`config.mk`:
```
export PLATFORM = asap7
export DESIGN_NAME = mc_controller
export DESIGN_NICKNAME = d
export VERILOG_FILES = /design/src/rtl/mips_pkg.sv /design/src/rtl/mc_alu_decode.sv /design/src/rtl/mc_controller.sv
export SDC_FILE = /design/constraint.sdc
export NUM_CORES = 1
export LEC_CHECK = 0
export ABC_CLOCK_PERIOD_IN_PS = 140
export BUFFER_PORTS_ARGS = -buffer_cell BUFx2_ASAP7_75t_R
export CAP_MARGIN = 10
export CORE_MARGIN = 3
export CORE_UTILIZATION = 44
export CORNER = BC
export CTS_CLUSTER_SIZE = 16
export DETAILED_ROUTE_END_ITERATION = 10
export PLACE_DENSITY = 0.83
export SLEW_MARGIN = 5
export SYNTH_ARGS = -nofsm -noshare
export SYNTH_HDL_FRONTEND = slang
export SYNTH_SLANG_ARGS = --single-unit
```
`constraint.sdc`:
```
# times in ps, capacitances in fF
create_clock -name clk -period 140 [get_ports clk]
set_input_delay 0 -clock clk [delete_from_list [all_inputs] [get_ports clk]]
set_output_delay 0 -clock clk [all_outputs]
set_load 2 [all_outputs]
```
`src/rtl/mips_pkg.sv`:
```
// Shared encodings for the multicycle MIPS control unit: FSM states, opcode/func
// values, ALU operation codes and datapath mux select encodings.
package mips_pkg;

    typedef enum logic [3:0] {
        StRst,
        StFetch,
        StDecode,
        StExecR,
        StRwb,
        StExecI,
        StIwb,
        StMemAddr,
        StMemRd,
        StMemWb,
        StMemWr,
        StBranch,
        StJump,
        StJal,
        StJr
    } state_t;

    localparam logic [5:0] OpRtype = 6'b000000;
    localparam logic [5:0] OpLw    = 6'b100011;
    localparam logic [5:0] OpSw    = 6'b101011;
    localparam logic [5:0] OpBeq   = 6'b000100;
    localparam logic [5:0] OpBne   = 6'b000101;
    localparam logic [5:0] OpAddi  = 6'b001000;
    localparam logic [5:0] OpSlti  = 6'b001010;
    localparam logic [5:0] OpJ     = 6'b000010;
    localparam logic [5:0] OpJal   = 6'b000011;

    localparam logic [5:0] FnAdd = 6'b100000;
    localparam logic [5:0] FnSub = 6'b100010;
    localparam logic [5:0] FnAnd = 6'b100100;
    localparam logic [5:0] FnOr  = 6'b100101;
    localparam logic [5:0] FnSlt = 6'b101010;
    localparam logic [5:0] FnJr  = 6'b001000;

    localparam logic [2:0] AluAdd = 3'b010;
    localparam logic [2:0] AluSub = 3'b110;
    localparam logic [2:0] AluAnd = 3'b000;
    localparam logic [2:0] AluOr  = 3'b001;
    localparam logic [2:0] AluSlt = 3'b111;

    localparam logic [1:0] PcSrcAlu    = 2'b00;
    localparam logic [1:0] PcSrcAluOut = 2'b01;
    localparam logic [1:0] PcSrcJump   = 2'b10;
    localparam logic [1:0] PcSrcRegA   = 2'b11;

    localparam logic [1:0] SrcBReg   = 2'b00;
    localparam logic [1:0] SrcBFour  = 2'b01;
    localparam logic [1:0] SrcBImm   = 2'b10;
    localparam logic [1:0] SrcBImmSh = 2'b11;

    localparam logic [1:0] RegDstRt = 2'b00;
    localparam logic [1:0] RegDstRd = 2'b01;
    localparam logic [1:0] RegDstRa = 2'b10;

    localparam logic [1:0] MemtoRegAlu = 2'b00;
    localparam logic [1:0] MemtoRegMdr = 2'b01;
    localparam logic [1:0] MemtoRegPc  = 2'b10;

    // StFetch doubles as the "unknown instruction" marker.
    function automatic state_t decode_next(input logic [5:0] opc, input logic [5:0] fn);
        state_t nxt;
        nxt = StFetch;
        case (opc)
            OpRtype: begin
                if (fn == FnJr) begin
                    nxt = StJr;
                end else if (fn inside {FnAdd, FnSub, FnAnd, FnOr, FnSlt}) begin
                    nxt = StExecR;
                end
            end
            OpLw, OpSw:     nxt = StMemAddr;
            OpBeq, OpBne:   nxt = StBranch;
            OpAddi, OpSlti: nxt = StExecI;
            OpJ:            nxt = StJump;
            OpJal:          nxt = StJal;
            default:        nxt = StFetch;
        endcase
        return nxt;
    endfunction

endpackage

```
`src/rtl/mc_alu_decode.sv`:
```
// Combinational ALUOperation decode from the controller state, opcode and func.
module mc_alu_decode
    import mips_pkg::*;
#(
    parameter int unsigned OPW  = 6,
    parameter int unsigned ALUW = 3
) (
    input  state_t          state,
    input  logic [OPW-1:0]  OPC,
    input  logic [OPW-1:0]  func,
    output logic [ALUW-1:0] alu_op
);

    always_comb begin
        alu_op = '0;
        case (state)
            StFetch, StDecode, StMemAddr: alu_op = AluAdd;
            StExecR: begin
                case (func)
                    FnSub:   alu_op = AluSub;
                    FnAnd:   alu_op = AluAnd;
                    FnOr:    alu_op = AluOr;
                    FnSlt:   alu_op = AluSlt;
                    default: alu_op = AluAdd;
                endcase
            end
            StExecI:  alu_op = (OPC == OpSlti) ? AluSlt : AluAdd;
            StBranch: alu_op = AluSub;
            default:  alu_op = '0;
        endcase
    end

endmodule

```
`src/rtl/mc_controller.sv`:
```
// Multicycle MIPS control unit: sequences fetch/decode/execute/memory/writeback.
// Define MC_PERF_CNT_EN to add the cycle_cnt/instr_cnt performance counters.
module mc_controller
    import mips_pkg::*;
#(
    parameter int unsigned OPW  = 6,
    parameter int unsigned ALUW = 3
) (
    input  logic            clk,
    input  logic            rst_n,
    input  logic [OPW-1:0]  OPC,
    input  logic [OPW-1:0]  func,
    input  logic            z,
    input  logic            mem_ready,
    output logic            IorD,
    output logic            MemRead,
    output logic            MemWrite,
    output logic            IRWrite,
    output logic            PCWrite,
    output logic [1:0]      PCSrc,
    output logic            ALUSrcA,
    output logic [1:0]      ALUSrcB,
    output logic [ALUW-1:0] ALUOperation,
    output logic [1:0]      RegDst,
    output logic [1:0]      MemtoReg,
    output logic            RegWrite,
    output logic            illegal
`ifdef MC_PERF_CNT_EN
    ,
    output logic [31:0]     cycle_cnt,
    output logic [31:0]     instr_cnt
`endif
);

    state_t state;
    state_t decoded_next;

    assign decoded_next = decode_next(OPC, func);

    always_ff @(posedge clk or negedge rst_n) begin
        if (!rst_n) begin
            state <= StRst;
        end else begin
            case (state)
                StRst:     state <= StFetch;
                StFetch:   if (mem_ready) state <= StDecode;
                StDecode:  state <= decoded_next;
                StExecR:   state <= StRwb;
                StExecI:   state <= StIwb;
                StMemAddr: state <= (OPC == OpLw) ? StMemRd : StMemWr;
                StMemRd:   if (mem_ready) state <= StMemWb;
                StMemWr:   if (mem_ready) state <= StFetch;
                StRwb, StIwb, StMemWb, StBranch, StJump, StJal, StJr: state <= StFetch;
                default:   state <= StFetch;
            endcase
        end
    end

    mc_alu_decode #(
        .OPW  (OPW),
        .ALUW (ALUW)
    ) u_alu_decode (
        .state  (state),
        .OPC    (OPC),
        .func   (func),
        .alu_op (ALUOperation)
    );

    // Decoded straight from the state so an asynchronous reset drops every enable at once.
    always_comb begin
        IorD     = 1'b0;
        MemRead  = 1'b0;
        MemWrite = 1'b0;
        IRWrite  = 1'b0;
        PCWrite  = 1'b0;
        PCSrc    = PcSrcAlu;
        ALUSrcA  = 1'b0;
        ALUSrcB  = SrcBReg;
        RegDst   = RegDstRt;
        MemtoReg = MemtoRegAlu;
        RegWrite = 1'b0;
        illegal  = 1'b0;
        case (state)
            StFetch: begin
                MemRead = 1'b1;
                ALUSrcB = SrcBFour;
                IRWrite = mem_ready;
                PCWrite = mem_ready;
            end
            StDecode: begin
                ALUSrcB = SrcBImmSh;
                illegal = (decoded_next == StFetch);
            end
            StExecR: begin
                ALUSrcA = 1'b1;
                ALUSrcB = SrcBReg;
            end
            StRwb: begin
                RegDst   = RegDstRd;
                RegWrite = 1'b1;
            end
            StExecI, StMemAddr: begin
                ALUSrcA = 1'b1;
                ALUSrcB = SrcBImm;
            end
            StIwb: RegWrite = 1'b1;
            StMemRd: begin
                IorD    = 1'b1;
                MemRead = 1'b1;
            end
            StMemWb: begin
                MemtoReg = MemtoRegMdr;
                RegWrite = 1'b1;
            end
            StMemWr: begin
                IorD     = 1'b1;
                MemWrite = 1'b1;
            end
            StBranch: begin
                ALUSrcA = 1'b1;
                PCSrc   = PcSrcAluOut;
                PCWrite = ((OPC == OpBeq) && z) || ((OPC == OpBne) && !z);
            end
            StJump: begin
                PCSrc   = PcSrcJump;
                PCWrite = 1'b1;
            end
            StJal: begin
                PCSrc    = PcSrcJump;
                PCWrite  = 1'b1;
                RegDst   = RegDstRa;
                MemtoReg = MemtoRegPc;
                RegWrite = 1'b1;
            end
            StJr: begin
                PCSrc   = PcSrcRegA;
                PCWrite = 1'b1;
            end
            default: ;
        endcase
    end

`ifdef MC_PERF_CNT_EN
    always_ff @(posedge clk or negedge rst_n) begin
        if (!rst_n) begin
            cycle_cnt <= '0;
            instr_cnt <= '0;
        end else begin
            if (state != StRst) begin
                cycle_cnt <= cycle_cnt + 32'd1;
            end
            if ((state == StDecode) && (decoded_next != StFetch)) begin
                instr_cnt <= instr_cnt + 32'd1;
            end
        end
    end
`endif

endmodule

```
==> results of run 1 <==
-- area by class of cell --
cell class,instances,share of cell area (%)
multi-input cells,80,44.4
repair buffers,68,34.8
flip-flops and latches,4,7.88
inverters,20,5.68
well taps,34,5.15
clock buffers,3,1.14
tie cells,4,0.909
-- layout by cell type, fill, tap and decap left out, types with 2 or more instances in the layout --
cell type / netlist / layout
AND2x2: 8 / 4
AND2x4: 0 / 4
AND3x1: 3 / 2
AND4x1: 2 / 2
AND5x1: 5 / 4
AO21x1: 8 / 8
AOI21x1: 4 / 4
BUFx2: 3 / 21
BUFx3: 1 / 32
BUFx6f: 2 / 17
DFFASRHQNx1: 4 / 4
INVx1: 18 / 15
INVx2: 0 / 2
INVx6: 1 / 2
NAND2x1: 8 / 7
NOR2x1: 7 / 7
OA211x2: 7 / 7
OA21x2: 4 / 4
OAI21x1: 2 / 2
OR2x2: 3 / 3
OR3x1: 10 / 9
OR3x2: 1 / 2
OR4x1: 3 / 3
TIEHIx1: 1 / 4
-- cells by family after synthesis --
family                    count (synthesis)
DFF                                       4
xor gates and xnor gates                  2
buffers and inverters                    26
other                                     1
AOI/OAI and AO/OA                        27
and+or+nand+nor                          51
-- routing by layer --
layer	up-vias	part of all wire [%]	GRT usage, %
M1	518	-	-
M2	679	31	7.50
M3	119	48	8.41
M4	19	14	2.27
M5	0	6.6	2.29
M6	0	0	0
M7	-	0	0
-- worst reg2reg max path: stages (launching register included) --
cell         delay [ps]
DFFASRHQNx1          48
BUFx3                19
NAND2x2               7
OR3x1                22
AO21x1               18
OA211x2              26
AO221x2              26
-- final timing paths --
| check | slack, ps | cells after the start | endpoint | start |
|---|---|---|---|---|
| setup / recovery | -46 | 5 | ALUOperation[1] | state[1] |
| max in group asynchronous | 125 | 4 | state[2] | rst_n |
| hold reg to reg | 78 | 2 | state[1] | state[1] |
| min in group clk | 7 | 3 | state[1] | mem_ready |
| setup reg to reg | -29 | 6 | state[1] | state[2] |
| hold / removal | 3 | 4 | state[1] | rst_n |
-- power by group through the flow --
| stage | sequential, W | clock (W) | combinational, W |
|---|---|---|---|
| after detailed placement | 0.0000796 | 0 | 0.000703 |
| after global placement | 0.0000790 | 0 | 0.000694 |
| final | 0.0000794 | 0.0000469 | 0.000918 |
| after CTS | 0.0000784 | 0.0000456 | 0.000883 |
| after global routing | 0.0000803 | 0.0000492 | 0.000947 |
| after floorplan | 0.0000754 | 0 | 0.000428 |
-- per-stage QoR --
stage                     utilization [%]  std cells  cell area, µm²  TNS, ps
after CTS                            82.3        212            18.8     -506
final                                84.4        213            19.2     -549
after detailed placement             71.6        199            16.3     -137
after floorplan                         -        114            11.3    -41.1
after global placement               71.6        199            16.3     -112
after global routing                 84.4        213            19.2     -632
-- timing repair --
| action | CTS | global route |
|---|---|---|
| setup endpoints to repair | 23 | 23 |
| setup buffers | 8 | 1 |
| resized for setup | 46 | 6 |
| pin swaps | 22 | 7 |
| endpoints found under the hold margin | 4 | 0 |
| hold buffers | 3 | 0 |
==> flow_metrics.py, run 1 <==
metrics = {
    "route": {
        "wl_m4_um": 61,
        "num_vias": 1335,
        "routed_wl_um": 437,
        "drc_errors": 0,
        "routedWlPerCell_um": 2.05,
        "drt-pass1-iter-count": 3,
        "ant_nets": 0,
        "drt_iter0_drc": 35,
        "wl_m3_um": 210,
        "vias_per_cell": 6.27,
        "wl_m2_um": 135,
    },
    "logic_synthesis": {
        "yosysTopAreaCell": "DFFASRHQNx1",
        "synth_common_cells": "18 x INVx1, 10 x OR3x1, 8 x AND2x2, 8 x AO21x1, 8 x NAND2x1",
        "synth_cell_types": 28,
        "synth-compound-area-share_pct": 26.2,
        "syn-cell-area_um2": 11.1,
        "synth-seq-cells": 4,
        "yosysSeqAreaShare_pct": 13.7,
        "postSynthCellCount": 111,
        "synthTopCellsByArea": "DFFASRHQNx1 14%, OR3x1 7.9%, OA211x2 7.4%",
        "synthAdderAreaFrac_pct": 0,
        "ys.flop_type": "DFFASRHQNx1",
        "synth_comb_area_leader": "simple AND/OR/NAND/NOR gates",
        "async_flop_share_pct": 100,
        "synth-xor-area-share_pct": 2.89,
        "synth_top_area_share_pct": 13.7,
        "yosys_warnings": 1,
        "synth-simple-area-share_pct": 42.6,
        "yosysMostFrequentCell": "INVx1",
        "syn_area_per_cell_um2": 0.0998,
    },
    "floorplanning": {
        "start_util_pct": 48.6,
        "die-area_um2": 121,
        "core-area_um2": 22.8,
        "rows": 17,
        "die_x_um": 11.0,
        "dieHeight_um": 11.0,
        "pin_count": 35,
    },
    "clock_network": {
        "clk_latency_ps": 26,
        "cts_tree": "done",
        "cts-buffers-inserted": 3,
        "cts_root_buffer": "BUFx2",
        "cts_buffer_depth": 2,
        "htreeDepth": 1,
        "clk_pin_slew_ps": 8,
        "clock-sinks": 4,
    },
    "timing": {
        "relSlewSlack_pct": 90.8,
        "finalCritPeriodShare_pct": 133,
        "rsz0062_at_grt": "yes",
        "setup_slack_ps": -46.5,
        "hold_viol": 0,
        "holdWs_ps": 3.02,
        "fmax_ghz": 5.36,
        "slew_viol_final": 0,
        "clock_skew_ps": 1.16,
        "setup_viol": 22,
        "min_period_ps": 186,
        "tightest_slew_ps": 29.6,
    },
    "worst_setup_path": {
        "crit_buf_inv": 2,
        "critical-path-max-stage-delay_ps": 49,
        "cp_max_fo": 5,
        "crit_path_end_kind": "primary output",
        "cp-start-kind": "flop",
        "crit_arrival_ps": 186,
        "cpLargestDelayFamily": "simple AND/OR/NAND/NOR gates",
        "critPathKind": "reg -> out",
        "crit_chain": "BUFx6f > OR3x1 > OR3x1 > OA211x2 > BUFx6f",
        "required_ps": 140,
        "cp_slowest_cell": "DFFASRHQNx1",
    },
    "layout": {
        "syn2layout_area_growth_pct": 73.7,
        "regArea_um2": 1.52,
        "largest_reg_flops": 4,
        "multi_input_area_um2": 8.54,
        "antennaDiodeCount": 0,
        "final_layout_size_suffix_gt1_share_pct": 59.2,
        "nNetsFinal": 197,
        "nFillCells": 96,
        "regMostFlops": "state",
        "top_regs": "state x4",
    },
    "global_routing": {
        "track_usage_pct": 4.19,
        "grt_pass1_vias": 1328,
        "overflow": 0,
        "grt_pass1_wl_um": 663,
        "grt_max_degree": 11,
    },
    "power": {
        "power.switching_w": 0.000415,
        "power_density_nw_per_um2": 54300,
        "switching_share_pct": 39.7,
        "peakVddDrop_mv": 27.5,
        "combPwrFrac_pct": 87.9,
        "p_total_w": 0.00104,
        "p_int_w": 0.000630,
        "power_frac_seq_pct": 7.6,
        "leakagePower_nw": 14.2,
        "clock_power_share_pct": 4.5,
    },
    "run_status": {
        "violations": "negative setup slack",
        "status": "finished with violations",
    },
    "placement": {
        "portBuffers": 34,
        "hpwlAfterDp_um": 344,
        "place.gp.congestion": 0.488,
        "dp_slack_ps": -18.4,
    },
    "worst_hold_path": {
        "hold_path.class": "in -> async",
    },
    "run": {
        "drv_cap": 0,
    },
}
Note: power is estimated with default switching activity, not from simulation.
==> inputs of run 2 (changes only) <==
- PLACE_DENSITY: 0.83 -> 0.77
==> run 2 against run 1 <==
  * The flow still finishes with violations (negative setup slack)
  * Routed wire length increased by 17%
  * Global-route usage is 0.17 points lower
  * Sequential power decreased by 1%
  * Critical path depth up 1
  * Clock-buffer cell count unchanged
  * Flip-flop and latch count unchanged
  * Sequential share of layout area shrank 0.35 points
  * Die area unchanged
  * Largest power group unchanged
  * Highest routed layer unchanged
==> flow_metrics.py, run 2 (same netlist as run 1, synthesis figures left out) <==
metrics = {
    "worst_setup_path": {
        "crit_path_end_kind": "primary output",
        "crit_start": "state[3]",
        "critPathKind": "reg -> out",
        "r2r_start": "state[2]",
        "crit_arrival_ps": 183,
        "cp-start-kind": "flop",
        "cp_max_fo": 4,
        "required_ps": 140,
    },
    "global_routing": {
        "grt_pass1_wl_um": 629,
        "overflow": 0,
        "track_usage_pct": 4.02,
        "grt_pass1_vias": 1233,
        "grt_max_degree": 9,
    },
    "layout": {
        "largest_reg_flops": 4,
        "antennaDiodeCount": 0,
        "nNetsFinal": 204,
        "final_layout_size_suffix_gt1_share_pct": 61.3,
        "final_common_cell": "BUFx3",
        "regMostFlops": "state",
        "nFillCells": 90,
        "syn2layout_area_growth_pct": 81.7,
        "layout_common_cells": "38 x BUFx3, 21 x BUFx2, 19 x BUFx6f, 15 x INVx1, 9 x OR3x1",
        "top_regs": "state x4",
    },
    "floorplanning": {
        "core-area_um2": 22.8,
        "rows": 17,
        "die-area_um2": 121,
        "die_x_um": 11.0,
        "start_util_pct": 48.6,
        "pin_count": 35,
        "dieHeight_um": 11.0,
    },
    "clock_network": {
        "cts-buffers-inserted": 3,
        "cts_buffer_depth": 2,
        "htreeDepth": 1,
        "clock-sinks": 4,
        "cts_root_buffer": "BUFx2",
        "clk_pin_slew_ps": 9,
        "clk_latency_ps": 27,
        "cts_tree": "done",
    },
    "timing": {
        "hold_viol": 0,
        "finalCritPeriodShare_pct": 130,
        "fmax_ghz": 5.48,
        "clock_skew_ps": 0.826,
        "setup_slack_ps": -42.6,
        "setup_viol": 22,
        "rsz0062_at_grt": "yes",
        "slew_viol_final": 0,
        "tightest_slew_ps": 36.8,
        "min_period_ps": 183,
        "relSlewSlack_pct": 88.5,
        "tns_ps": -681,
    },
    "run_status": {
        "violations": "negative setup slack",
        "status": "finished with violations",
    },
    "worst_hold_path": {
        "hold_path.class": "in -> async",
    },
    "placement": {
        "dp_slack_ps": -20.0,
        "place.gp.congestion": 0.499,
        "portBuffers": 34,
        "hpwlAfterDp_um": 322,
    },
    "route": {
        "routed_wl_um": 512,
        "routedWlPerCell_um": 2.33,
        "drc_errors": 0,
        "drt-pass1-iter-count": 3,
        "vias_per_cell": 6.81,
        "ant_nets": 0,
        "drt_iter0_drc": 30,
        "num_vias": 1499,
    },
    "power": {
        "power_density_nw_per_um2": 54700,
        "peakVddDrop_mv": 22.1,
        "leakagePower_nw": 15.3,
    },
    "run": {
        "drv_cap": 0,
    },
}
run 2: worst paths after layout:
| path | endpoint | cells past startpoint | slack, ps |
|---|---|---|---|
| worst max-delay path | ALUOperation[1] | 6 | -43 |
| worst min-delay path | state[1] | 4 | 6 |
| worst max register to register | state[1] | 6 | -41 |
| worst min register to register | state[2] | 4 | 87 |
| max in group asynchronous | state[0] | 4 | 123 |
| min in group clk | state[1] | 3 | 6 |
run 2: layout make-up:
cell class / count / area (µm²) / share of cell area [%]
clock buffers: 3 / 0.219 / 1.09
inverters: 20 / 1.11 / 5.50
multi-input cells: 80 / 8.72 / 43.3
flip-flops and latches: 4 / 1.52 / 7.53
well taps: 34 / 0.991 / 4.92
tie cells: 4 / 0.175 / 0.869
repair buffers: 75 / 7.41 / 36.8
run 2: per-layer routing:
layer / wire [µm] / global-route usage (%) / vias to the layer above / share of wire, %
M1: - / - / 532 / -
M2: 159 / 7.25 / 766 / 31
M3: 239 / 7.99 / 180 / 47
M4: 81 / 2.57 / 21 / 16
M5: 31 / 1.83 / 0 / 6.1
M6: 0 / 0 / 0 / 0
M7: 0 / 0 / - / 0
run 2: repair_timing:
action | in CTS | in global routing
hold buffers | 3 | 0
pin swaps | 17 | 10
endpoints found under the hold margin | 4 | 0
endpoints found under the setup margin | 21 | 22
gates resized for setup | 42 | 17
setup buffers | 9 | 9
run 2: where the power goes:
part           leakage, nW  total [W]  internal, W  switching (W)
Clock                0.130  0.0000501    0.0000283      0.0000217
Sequential           0.443  0.0000785    0.0000658      0.0000127
Combinational         14.8   0.000973     0.000559       0.000414
Total                 15.3    0.00110     0.000653       0.000448
run 2: metrics by stage:
| step | area [µm²] | hold slack, ps | util, % | cells | total power [W] |
|---|---|---|---|---|---|
| global route | 20.1 | 5.86 | 88.3 | 220 | 0.00113 |
| global placement | 16.0 | -2.88 | 69.9 | 196 | 0.000732 |
| finish | 20.1 | 5.54 | 88.3 | 220 | 0.00110 |
| floorplan | 11.3 | -16.9 | - | 114 | 0.000504 |
| detailed placement | 16.0 | -1.52 | 69.9 | 196 | 0.000736 |
| CTS | 18.6 | 2.33 | 81.5 | 211 | 0.000928 |
run 2: critical path, cell delays in order (launching register included):
cell and delay (ps):
DFFASRHQNx1 41, BUFx6f 16, INVx6 6, OR3x1 28, OR3x1 22, OA211x2 25
BUFx3 14
